--- config.mk ---
export PLATFORM = ihp-sg13g2
export DESIGN_NAME = color_cmd_arbiter
export DESIGN_NICKNAME = d
export VERILOG_FILES = /design/src/rtl/color_arb_pkg.sv /design/src/rtl/color_cmd_arbiter_rr_picker.sv /design/src/rtl/color_cmd_arbiter.sv
export SDC_FILE = /design/constraint.sdc
export NUM_CORES = 1
export LEC_CHECK = 0
export ABC_CLOCK_PERIOD_IN_PS = 1000
export BUFFER_PORTS_ARGS = -buffer_cell sg13g2_buf_2
export CELL_PAD_IN_SITES_DETAIL_PLACEMENT = 0
export CELL_PAD_IN_SITES_GLOBAL_PLACEMENT = 1
export CORE_UTILIZATION = 40
export CTS_CLUSTER_DIAMETER = 150
export DETAILED_ROUTE_END_ITERATION = 10
export PLACE_DENSITY_LB_ADDON = 0.1
export SETUP_SLACK_MARGIN = 0.05
export SYNTH_ARGS = -nofsm -noshare
export SYNTH_HDL_FRONTEND = slang
export SYNTH_SLANG_ARGS = --single-unit
--- constraint.sdc ---
create_clock -name clk -period 1 [get_ports clk]
set_input_delay 0.1 -clock clk [delete_from_list [all_inputs] [get_ports clk]]
set_output_delay 0.1 -clock clk [all_outputs]
set_load 0.02 [all_outputs]
--- src/rtl/color_arb_pkg.sv ---
// Shared types and command constants for the Color FSM command arbiter.
// Imported by the round-robin picker and the arbiter top.
package color_arb_pkg;

   typedef enum logic {
      BLUE = 1'b0,
      RED  = 1'b1
   } color_e;

   typedef enum logic [1:0] {
      IDLE  = 2'd0,
      ISSUE = 2'd1,
      WAIT  = 2'd2,
      DONE  = 2'd3
   } arb_state_e;

   localparam logic [1:0] CMD_STAY   = 2'h0;
   localparam logic [1:0] CMD_TOGGLE = 2'h1;
   localparam logic [1:0] CMD_NOP    = 2'h3;

   localparam int TMO_W = 8;

   // Only STAY and TOGGLE move (or hold) the FSM; other codes are no-ops.
   function automatic logic cmd_acts(input logic [1:0] cmd);
      return (cmd == CMD_STAY) || (cmd == CMD_TOGGLE);
   endfunction

   function automatic color_e expect_color(input logic [1:0] cmd,
                                           input logic      cur);
      return color_e'(cur ^ (cmd == CMD_TOGGLE));
   endfunction

endpackage

--- src/rtl/color_cmd_arbiter_rr_picker.sv ---
// Combinational round-robin selector: first set request at or after ptr,
// wrapping modulo NUM_REQ.
module rr_picker
   import color_arb_pkg::*;
#(
   parameter int NUM_REQ = 4,
   parameter int IDX_W   = $clog2(NUM_REQ)
) (
   input  logic [NUM_REQ-1:0] req,
   input  logic [IDX_W-1:0]   ptr,
   output logic               valid,
   output logic [IDX_W-1:0]   idx
);

   int c;

   // Scan from farthest to nearest so the nearest hit is written last.
   always_comb begin
      valid = 1'b0;
      idx   = '0;
      c     = 0;
      for (int k = NUM_REQ - 1; k >= 0; k--) begin
         c = int'(ptr) + k;
         if (c >= NUM_REQ) begin
            c = c - NUM_REQ;
         end
         if (req[IDX_W'(c)]) begin
            valid = 1'b1;
            idx   = IDX_W'(c);
         end
      end
   end

endmodule

--- src/rtl/color_cmd_arbiter.sv ---
// Round-robin arbiter sharing the Color FSM command input among requesters;
// issues one command, waits for the expected state or a timeout.
module color_cmd_arbiter
   import color_arb_pkg::*;
#(
   parameter int NUM_REQ = 4,
   parameter int TIMEOUT = 15,
   parameter int CNT_W   = 8
) (
   input  logic                 clk,
   input  logic                 rst,
   input  logic [NUM_REQ-1:0]   req,
   input  logic [2*NUM_REQ-1:0] req_cmd,
   output logic [NUM_REQ-1:0]   gnt,
   output logic [NUM_REQ-1:0]   done,
   output logic                 err,
   output logic [1:0]           fsm_cmd,
   input  logic                 fsm_state,
   output logic                 busy,
   output logic [CNT_W-1:0]     toggle_count
);

   localparam int IDX_W = $clog2(NUM_REQ);
   localparam logic [TMO_W-1:0] TMO_MAX = TMO_W'(TIMEOUT);
   localparam logic [IDX_W-1:0] LAST_IDX = IDX_W'(NUM_REQ - 1);

   arb_state_e         state_q, state_d;
   logic [IDX_W-1:0]   win_q, win_d;
   logic [IDX_W-1:0]   ptr_q, ptr_d;
   logic [1:0]         cmd_q, cmd_d;
   color_e             exp_q, exp_d;
   logic [TMO_W-1:0]   tmo_q, tmo_d;
   logic [NUM_REQ-1:0] gnt_q, gnt_d;
   logic [NUM_REQ-1:0] done_q, done_d;
   logic               err_q, err_d;
   logic [1:0]         fsm_cmd_q, fsm_cmd_d;
   logic [CNT_W-1:0]   cnt_q, cnt_d;

   logic               pick_vld;
   logic [IDX_W-1:0]   pick_idx;
   logic [TMO_W-1:0]   tmo_inc;

   rr_picker #(
      .NUM_REQ (NUM_REQ),
      .IDX_W   (IDX_W)
   ) u_pick (
      .req   (req),
      .ptr   (ptr_q),
      .valid (pick_vld),
      .idx   (pick_idx)
   );

   assign tmo_inc = tmo_q + TMO_W'(1);

   always_comb begin
      state_d   = state_q;
      win_d     = win_q;
      ptr_d     = ptr_q;
      cmd_d     = cmd_q;
      exp_d     = exp_q;
      tmo_d     = tmo_q;
      gnt_d     = gnt_q;
      done_d    = '0;
      err_d     = 1'b0;
      fsm_cmd_d = CMD_NOP;
      cnt_d     = cnt_q;
      unique case (state_q)
         IDLE: begin
            if (pick_vld) begin
               win_d           = pick_idx;
               cmd_d           = req_cmd[2*pick_idx +: 2];
               gnt_d           = '0;
               gnt_d[pick_idx] = 1'b1;
               fsm_cmd_d       = req_cmd[2*pick_idx +: 2];
               state_d         = ISSUE;
            end
         end
         ISSUE: begin
            exp_d   = expect_color(cmd_q, fsm_state);
            tmo_d   = '0;
            state_d = WAIT;
         end
         WAIT: begin
            // No-op codes never move the FSM, so they finish immediately.
            if (!cmd_acts(cmd_q) || (color_e'(fsm_state) == exp_q)) begin
               done_d  = gnt_q;
               state_d = DONE;
            end else begin
               tmo_d = tmo_inc;
               if (tmo_inc == TMO_MAX) begin
                  done_d  = gnt_q;
                  err_d   = 1'b1;
                  state_d = DONE;
               end
            end
         end
         DONE: begin
            if ((cmd_q == CMD_TOGGLE) && !err_q) begin
               cnt_d = cnt_q + CNT_W'(1);
            end
            ptr_d   = (win_q == LAST_IDX) ? '0 : win_q + IDX_W'(1);
            gnt_d   = '0;
            state_d = IDLE;
         end
         default: begin
            gnt_d   = '0;
            state_d = IDLE;
         end
      endcase
   end

   always_ff @(posedge clk or negedge rst) begin
      if (!rst) begin
         state_q   <= IDLE;
         win_q     <= '0;
         ptr_q     <= '0;
         cmd_q     <= CMD_NOP;
         exp_q     <= BLUE;
         tmo_q     <= '0;
         gnt_q     <= '0;
         done_q    <= '0;
         err_q     <= 1'b0;
         fsm_cmd_q <= CMD_NOP;
         cnt_q     <= '0;
      end else begin
         state_q   <= state_d;
         win_q     <= win_d;
         ptr_q     <= ptr_d;
         cmd_q     <= cmd_d;
         exp_q     <= exp_d;
         tmo_q     <= tmo_d;
         gnt_q     <= gnt_d;
         done_q    <= done_d;
         err_q     <= err_d;
         fsm_cmd_q <= fsm_cmd_d;
         cnt_q     <= cnt_d;
      end
   end

   assign gnt          = gnt_q;
   assign done         = done_q;
   assign err          = err_q;
   assign fsm_cmd      = fsm_cmd_q;
   assign busy         = (state_q != IDLE);
   assign toggle_count = cnt_q;

endmodule

==> qor.txt, run 1 <==
Outcome - finished with violations
Violations in the final reports - setup timing
Number of failing setup endpoints in the final timing report - 3
DRT antenna net count - 0
Net count of the mapped netlist - 213
Cell types occupying the most area after synthesis - dfrbpq_1 (53%), o21ai_1 (5.5%), nand2_1 (4.2%)
Maximum fanout along the worst path - 4
Fraction of post-synthesis cell area in the top cell type by area - 53.1%
Source-to-sink clock delay at the later pin of the worst-skew pair - 220 ps
Cell accounting for the most synthesized area - dfrbpq_1
Worst Setup Slack post-DPL - -27.5 ps
Cell variety after synth - 29
Data required time of the worst path - 1100 ps
Cell Area, Synth - 3320 sq um
Class of the tightest hold or removal check - in2async
Number of synthesis warnings - 1
Routed wirelength normalized by instance count - 21.3 microns
Slew margin rel. - 90.4%
Post-route non-filler standard cell count - 306
Int Power - 3630 uW
Sequential fraction of the synthesis area - 53.1%
Clk pin slew, worst setup/hold paths - 40 ps
Pins over their fanout limit - 0
Startpoint class of the critical path - flip-flop
Via count of the first global-routing pass - 1826
Post-CTS Hold Fix Bufs - 0
Inserted Clock Buffers - 9
GPL Wtd Cong - 0.532
Yosys reg bits - 36
Total routing resource utilization after global routing - 6.06%
Root buffer cell - buf_4
Global-route wire length before repair - 10700 microns
HPWL after detailed placement - 4960 microns
Average vias per placed instance - 5.60
Antenna violations before repair - 0
Fraction of power consumed by sequential logic - 53.1%
Signed area change from the synthesized netlist to the final layout - 32.1%
Number of H-tree branching levels - 3
Mean cell area of the mapped netlist - 16.8 sq um
DRT iter0 DRCs - 74
Combinational group share of total power - 33.3%
Max Slew Vio Count - 0
Power per unit of standard cell area - 1150 nW/um^2
Sinks on Clock Net - 36
Pin count of the biggest net entering global routing - 9
Crit path DAT - 1130 ps
Post-route clock skew - 6.09 ps
Ports - 35
TritonCTS clock tree - built
Cell row count - 23
Total gr overflow - 0
Fraction of final layout cells with drive strength greater than 1 - 29.7%
Horizontal die dimension - 126 microns
Setup slack of the most critical reg-to-reg path - -30 ps
Final Total Pwr - 5070 uW
Switching component of the power - 1430 uW
Worst path top cell family by delay - simple AND/OR/NAND/NOR gates
Setup TNS - -37.3 ps
Total Routed Length - 6530 microns
Chip height - 126 microns
Post-Place Cells - 275
Critical path's slowest cell - and3_2
Area of the core - 7890 sq um
Detailed-routing iteration count for the pre-antenna-repair pass - 4
DRC violations left - 0
Total placed instance area - 3960 sq um
Power share of the clock group - 13.6%
Kind of critical path - reg2reg
Total die area - 15900 sq um
Final hold violation count - 0
Synthesized instance count - 198
Maximum number of buffers from clock root to sink - 2
Count of inserted antenna diode cells - 0
Design Area, Final - 4390 sq um
Period utilisation layout - 103%
Capturing element type of the critical path - flip-flop
Worst Setup Slack, final - -27.9 ps
RSZ-0062 raised after global routing - yes
Max-cap viol count - 0
Starting density of the core - 42.1%
Worst Max-Slew Pin Slew - 241 ps
Via count of the routed design - 1714
Series of cell instances along the critical path - nand2b_2, nor4_2, and3_2, nand4_1, xnor2_1
Taps Inserted - 0
Most used flip-flop cell after synthesis - dfrbpq_1
Max Clock Freq - 0.973 GHz
Static Leak - 0.235 uW
PortBufs - 34
Buf/Inv on CP - 0
Peak per-stage delay on the critical path - 200 ps
Switching part of the total - 28.3%
Largest voltage drop on the vdd net - 11.0 mV
Minimum period implied by the final worst setup slack - 1030 ps
Final nets - 318
[kinds of logic after synthesis]
kind of cell / share of synthesized area, %
buf+inv: 4.10
xor+xnor: 4.81
flops: 53.1
compound gates: 9.39
mux: 0.546
simple gates: 28.1
[final timing paths]
path / cells past startpoint / start / endpoint
max: 5 / cmd_q[0] / toggle_count[7]
min in group clk: 3 / req_cmd[3] / fsm_cmd[1]
min reg2reg: 1 / toggle_count[7] / toggle_count[7]
max reg2reg: 5 / cmd_q[0] / toggle_count[7]
max in group asynchronous: 2 / rst / tmo_q[0]
min: 1 / rst / tmo_q[1]
[power by group through the flow]
stage                     clock network (uW)  registers [uW]  logic, uW
final                                    691            2690       1690
after global routing                     785            2730       1880
after floorplan                            0            2760        881
after CTS                                711            2690       1610
after detailed placement                   0            2700       1510
after global placement                     0            2690       1470
[synthesized netlist by cell type, types with 5 or more instances]
| cell type | number |
|---|---|
| a21oi_1 | 9 |
| and2_1 | 7 |
| dfrbpq_1 | 36 |
| inv_1 | 12 |
| nand2_1 | 19 |
| nand2b_1 | 9 |
| nand3_1 | 12 |
| nand3b_1 | 5 |
| nand4_1 | 6 |
| nor3_1 | 8 |
| nor4_1 | 7 |
| o21ai_1 | 20 |
| or2_1 | 9 |
| xnor2_1 | 7 |
[layout by cell type, fill, tap and decap left out, types with 4 or more instances in the layout]
cell type  Yosys  final
buf_1          4     50
nand2b_1       9      8
dfrbpq_2       0      7
nand3_1       12     12
nand2_2        1      5
buf_4          0     11
nand2_1       19     15
xor2_1         4      4
buf_2          2     49
nor4_1         7      4
nand3b_1       5      5
nor4_2         1      4
inv_1         12     14
o21ai_1       20     20
and2_1         7      7
dfrbpq_1      36     29
nand4_1        6      6
or2_1          9      7
a21oi_1        9      8
nor3_2         0      6
xnor2_1        7      7
[state kept, by name, summed over array words and instances, names as in the netlist, 4 cells and up]
register      flops
done              4
gnt               4
tmo_q             8
toggle_count      8
[metrics by stage]
step                utilization [%]  hold slack (ps)
detailed placement             50.2              278
global route                   55.6              109
floorplan                         -              197
CTS                            54.2              113
finish                         55.6              118
global placement               50.2              273
[layer usage]
metal / part of all wire (%) / GRT usage [%] / wire length (microns)
Metal2: 51 / 14.6 / 3330
Metal3: 47 / 10.1 / 3090
Metal4: 1.6 / 0 / 106
Metal5: 0 / 0 / 0
[area by class of cell]
cell class              count  area, sq um
fillers                   475         3500
clock buffers              10          138
repair buffers            101          853
inverters                  12         68.9
multi-input cells         143         1530
flip-flops and latches     36         1780
clock inverters             4         21.8
[repair_timing]
item | 4_1_cts | 5_1_grt
resized for setup | 15 | 22
setup buffers | 12 | 12
pin swaps | 14 | 31
setup endpoints to repair | 21 | 32
No activity file was read; power rests on OpenSTA's default activity.
==> inputs of run 2 (changes only) <==
PLACE_DENSITY = 0.8   (was default)
PLACE_DENSITY_LB_ADDON = default   (was 0.1)
SETUP_SLACK_MARGIN = default   (was 0.05)
SKIP_LAST_GASP = 1   (was default)
==> run 2 against run 1 <==
Effect of this change: the run now ends clean; first-iteration DRC count up 2.7%; cell count down 1.6%; die area unchanged; highest routed layer unchanged; clock-buffer cell count up 2; global-route usage down 0.23 points; wire length down 2.1%; critical path depth up 1.
==> qor.txt, run 2 (synthesis results as in run 1) <==
Outcome - finished clean
Final nets - 311 (-2.2%)
Power per unit of standard cell area - 1170 nW/um^2 (+1.7%)
Post-CTS Hold Fix Bufs - 0 (unchanged)
Via count of the first global-routing pass - 1694 (-7.2%)
Global-route wire length before repair - 10100 microns (-5.2%)
Pins over their fanout limit - 0 (unchanged)
Chip height - 126 microns (unchanged)
Count of filler cells inserted in the layout - 471 (-0.84%)
Max Slew Vio Count - 0 (unchanged)
Via count of the routed design - 1698 (-0.93%)
Post-Place Cells - 273 (-0.73%)
Root buffer cell - buf_4
Highest-count cells in the layout ignoring fill and taps - buf_1 (52), buf_2 (43), dfrbpq_1 (30), o21ai_1 (20), nand2_1 (18)
Static Leak - 0.243 uW (+3.3%)
RSZ-0062 raised after global routing - yes
TritonCTS clock tree - built
Capturing element type of the critical path - flip-flop
GPL Wtd Cong - 0.488 (-8.3%)
Inserted Clock Buffers - 9 (unchanged)
Design Area, Final - 4260 sq um (-2.9%)
Clk pin slew, worst setup/hold paths - 40 ps (about the same)
Starting density of the core - 42.1% (unchanged)
Total die area - 15900 sq um (unchanged)
Area of the core - 7890 sq um (unchanged)
PortBufs - 34 (unchanged)
Startpoint class of the critical path - flip-flop
Data required time of the worst path - 1120 ps (+20 ps)
Average vias per placed instance - 5.64 (+0.71%)
Crit path DAT - 1110 ps (-20 ps)
Ports - 35 (unchanged)
Commonest non-fill, non-tap cell in the layout - buf_1
Pin count of the biggest net entering global routing - 9 (unchanged)
Maximum number of buffers from clock root to sink - 2 (unchanged)
Total placed instance area - 3930 sq um (-0.73%)
Worst Max-Slew Pin Slew - 204 ps (-36.8 ps)
Number of failing setup endpoints in the final timing report - 0 (-3)
Seq. cell area - 1770 sq um (-0.10%)
Maximum fanout along the worst path - 3 (-1)
Class of the tightest hold or removal check - in2reg
Min Hold Slack - 107 ps (-11.2 ps)
Total Routed Length - 6390 microns (-2.1%)
Final hold violation count - 0 (unchanged)
Slew margin rel. - 91.9% (+1.5 points)
Period utilisation layout - 99.6% (-3.2 points)
Fraction of final layout cells with drive strength greater than 1 - 23.9% (-5.8 points)
HPWL after detailed placement - 4660 microns (-6.1%)
Horizontal die dimension - 126 microns (unchanged)
DRT antenna net count - 0 (unchanged)
Source-to-sink clock delay at the later pin of the worst-skew pair - 230 ps (about the same)
Count of inserted antenna diode cells - 0 (unchanged)
Sinks on Clock Net - 36 (unchanged)
Post-route clock skew - 6.15 ps (+0.0592 ps)
Number of H-tree branching levels - 3 (unchanged)
Minimum period implied by the final worst setup slack - 996 ps (-32.3 ps)
Antenna violations before repair - 0 (unchanged)
DRC violations left - 0 (unchanged)
Detailed-routing iteration count for the pre-antenna-repair pass - 4 (unchanged)
Routed wirelength normalized by instance count - 21.2 microns (-0.47%)
Total gr overflow - 0 (unchanged)
Taps Inserted - 0 (unchanged)
Post-route non-filler standard cell count - 301 (-1.6%)
Total routing resource utilization after global routing - 5.83% (-0.23 points)
Kind of critical path - reg2reg
Signed area change from the synthesized netlist to the final layout - 28.3%
Max-cap viol count - 0 (unchanged)
DRT iter0 DRCs - 76 (+2.7%)
Cell row count - 23 (unchanged)
Multi-input logic area - 1470 sq um (-3.8%)
Max Clock Freq - 1.00 GHz (+3.2%)
Largest voltage drop on the vdd net - 23.6 mV (+110%)
==> run 2: cell types whose count changed in the layout (fill, tap and decap cells not counted), sizes merged <==
| cell | previous run | this run |
|---|---|---|
| buf | 111 | 106 |
==> run 2: area by class of cell <==
type / count / share of cell area [%]
repair buffers: 94 / 18.2
multi-input cells: 143 / 34.6
clock inverters: 4 / 0.511
inverters: 12 / 1.57
clock buffers: 12 / 3.57
flip-flops and latches: 36 / 41.6
==> run 2: worst paths after layout <==
kind                                 start              end  slack [ps]  cells after the start
max                                  exp_q         tmo_q[7]           4                      6
min                             req_cmd[2]       fsm_cmd[0]         110                      3
max reg2reg                          exp_q         tmo_q[7]           4                      6
min reg2reg                toggle_count[7]  toggle_count[7]         280                      1
max in group asynchronous              rst         win_q[1]         600                      2
min in group asynchronous              rst            exp_q         120                      1
==> run 2: timing repair <==
action	CTS	global route
pin swaps	10	19
setup endpoints to repair	11	24
setup buffers	5	7
resized for setup	3	13
==> run 2: power by group <==
group	total, uW	internal, uW	switching, uW
clock network	727	375	352
registers	2680	2510	171
logic	1600	705	891
==> run 2: stage by stage <==
step | setup slack, ps | total power (uW) | util (%) | setup TNS (ps)
after floorplan | -34.6 | 3640 | - | -34.6
after global placement | 1.05 | 4170 | 49.9 | 0
after detailed placement | -17.7 | 4170 | 49.9 | -68.9
after CTS | -3.37 | 4950 | 52.8 | -3.37
after global routing | -51.8 | 5310 | 54.1 | -614
final | 4.35 | 5010 | 54.1 | 0
==> run 2: per-layer routing <==
metal	global-route usage, %	wire length, microns
Metal2	14.8	3520
Metal3	9.21	2780
Metal4	0	90
Metal5	0	0
==> run 2: critical path, cell delays in order (launching register included) <==
cell and delay, ps:
dfrbpq_2 190, xor2_1 150, nand2_1 140, buf_1 100, nor3_1 100, a21oi_1 80, a21o_1 110
==> inputs of run 3 (changes only) <==
CELL_PAD_IN_SITES_DETAIL_PLACEMENT = 1   (was 0)
==> run 3 against run 2 <==
Effect of this change: the run now ends with setup timing unresolved; via count is 2.7% higher; flip-flop and latch count stayed put; global-route usage is 0.73 points higher; final area is 2.2% higher; register-to-register slack worse by 70 ps; critical endpoint is now tmo_q[4]; largest power group unchanged.
==> qor.txt, run 3 (synthesis results as in run 1) <==
Outcome - finished with violations
Violations in the final reports - setup timing
Data required time of the worst path - 1100 ps (-20 ps)
Metal3 routed wirelength - 2930 microns (+5.5%)
Worst Setup Slack, final - -67.0 ps (-71.3 ps)
Taps Inserted - 0 (unchanged)
GPL Wtd Cong - 0.488 (unchanged)
Post-CTS Hold Fix Bufs - 0 (unchanged)
Final nets - 311 (unchanged)
Antenna violations before repair - 0 (unchanged)
Routed wirelength normalized by instance count - 24.2 microns (+14%)
Max Slew Vio Count - 0 (unchanged)
Maximum number of buffers from clock root to sink - 2 (unchanged)
Static Leak - 0.211 uW (-13%)
Area of the core - 7890 sq um (unchanged)
Worst Max-Slew Pin Slew - 213 ps (+9.03 ps)
Post-Place Cells - 273 (unchanged)
Pin count of the biggest net entering global routing - 9 (unchanged)
Max Clock Freq - 0.937 GHz (-6.7%)
TritonCTS clock tree - built
Period utilisation layout - 107% (+7.1 points)
Design Area, Final - 4360 sq um (+2.2%)
DRT antenna net count - 0 (unchanged)
PortBufs - 34 (unchanged)
Average vias per placed instance - 5.79 (+2.7%)
Horizontal die dimension - 126 microns (unchanged)
Total placed instance area - 3930 sq um (unchanged)
Post-route non-filler standard cell count - 301 (unchanged)
Via count of the first global-routing pass - 1863 (+10%)
Detailed-routing iteration count for the pre-antenna-repair pass - 4 (unchanged)
Highest-count cells in the layout ignoring fill and taps - buf_1 (50), buf_2 (43), dfrbpq_1 (31), o21ai_1 (20), nand2_1 (16)
Class of the tightest hold or removal check - in2reg
Crit path DAT - 1170 ps (+60 ps)
DRT iter0 DRCs - 65 (-14%)
Largest voltage drop on the vdd net - 8.85 mV (-62%)
Sinks on Clock Net - 36 (unchanged)
Metal2 Wirelength - 4220 microns (+20%)
Source-to-sink clock delay at the later pin of the worst-skew pair - 230 ps (about the same)
Maximum fanout along the worst path - 6 (+3)
Pins over their fanout limit - 0 (unchanged)
Total routing resource utilization after global routing - 6.56% (+0.73 points)
Kind of critical path - reg2reg
Min Hold Slack - 94.9 ps (-11.8 ps)
Total Routed Length - 7290 microns (+14%)
Post-route clock skew - 6.00 ps (-0.145 ps)
Count of inserted antenna diode cells - 0 (unchanged)
Startpoint class of the critical path - flip-flop
Count of filler cells inserted in the layout - 553 (+17%)
Minimum period implied by the final worst setup slack - 1070 ps (+71.3 ps)
DRC violations left - 0 (unchanged)
Final hold violation count - 0 (unchanged)
Number of failing setup endpoints in the final timing report - 10 (+10)
Fraction of final layout cells with drive strength greater than 1 - 27.9% (+4.0 points)
Capturing element type of the critical path - flip-flop
Chip height - 126 microns (unchanged)
Cell row count - 23 (unchanged)
Commonest non-fill, non-tap cell in the layout - buf_1
RSZ-0062 raised after global routing - yes
Root buffer cell - buf_4
Via count of the routed design - 1744 (+2.7%)
Signed area change from the synthesized netlist to the final layout - 31.2%
Total gr overflow - 0 (unchanged)
Inserted Clock Buffers - 9 (unchanged)
Number of H-tree branching levels - 3 (unchanged)
HPWL after detailed placement - 5380 microns (+15%)
Ports - 35 (unchanged)
Clk pin slew, worst setup/hold paths - 40 ps (about the same)
Power per unit of standard cell area - 1190 nW/um^2 (+0.94%)
Slew margin rel. - 91.5% (-0.36 points)
Total die area - 15900 sq um (unchanged)
Global-route wire length before repair - 11400 microns (+13%)
Metal4 wire len - 130 microns (+44%)
Max-cap viol count - 0 (unchanged)
Starting density of the core - 42.1% (unchanged)
## run 3: cell count changes in the layout (fill, tap and decap cells not counted), moves of 2 or more
cell	delta
nor4_2	+2
buf_8	+2
nor3_2	+3
nor4_1	-2
buf_1	-2
nand2_2	+2
nand2_1	-2
nor3_1	-3
## run 3: final cells by class
cell class	count	area [sq um]	share of cell area, %
Sequential cell	36	1770	40.7
Clock buffer	12	152	3.50
Inverter	12	68.9	1.58
Multi-Input combinational cell	143	1530	35.2
Timing Repair Buffer	94	807	18.5
Clock inverter	4	21.8	0.500
## run 3: worst paths after layout
path / startpoint / to / slack, ps / cells past startpoint
min in group asynchronous: rst / ptr_q[1] / 120 / 1
setup reg to reg: exp_q / tmo_q[4] / -70 / 6
setup / recovery: exp_q / tmo_q[4] / -70 / 6
max in group asynchronous: rst / done[0] / 590 / 2
hold reg to reg: toggle_count[7] / toggle_count[7] / 280 / 1
hold / removal: req_cmd[2] / fsm_cmd[0] / 90 / 3
## run 3: stage by stage
step | total power, uW | setup TNS, ps | worst slack, ps | utilization [%]
floorplan | 3640 | -34.6 | -34.6 | -
global placement | 4170 | 0 | 1.05 | 49.9
detailed placement | 4220 | -286 | -42.3 | 49.9
CTS | 5010 | -205 | -27.8 | 53.0
global route | 5460 | -1620 | -149 | 55.3
finish | 5170 | -323 | -67.0 | 55.3
## run 3: worst max-delay path, cell delays in order (launching register included)
cell,delay [ps]
dfrbpq_1,190
xor2_1,150
nand3_1,130
buf_4,110
nor4_1,170
a21oi_1,90
o21ai_1,100
## run 3: what timing repair did
action                     in CTS  in global routing
setup endpoints to repair      13                 28
gates cloned                    0                  0
setup buffers                   6                  9
gates resized for setup         4                 26
pin swaps                       8                 26
## run 3: layer usage
metal	vias to the layer above	global-route usage, %	part of all wire (%)
Metal2	804	17.7	58
Metal4	0	0	1.8
Metal1	915	-	-
Metal5	-	0	0
Metal3	25	9.57	40
## run 3: where the power goes
part / internal [uW] / total (uW) / switching, uW
clock: 375 / 734 / 359
combinational: 776 / 1740 / 959
sequential: 2510 / 2690 / 187
total: 3660 / 5170 / 1510
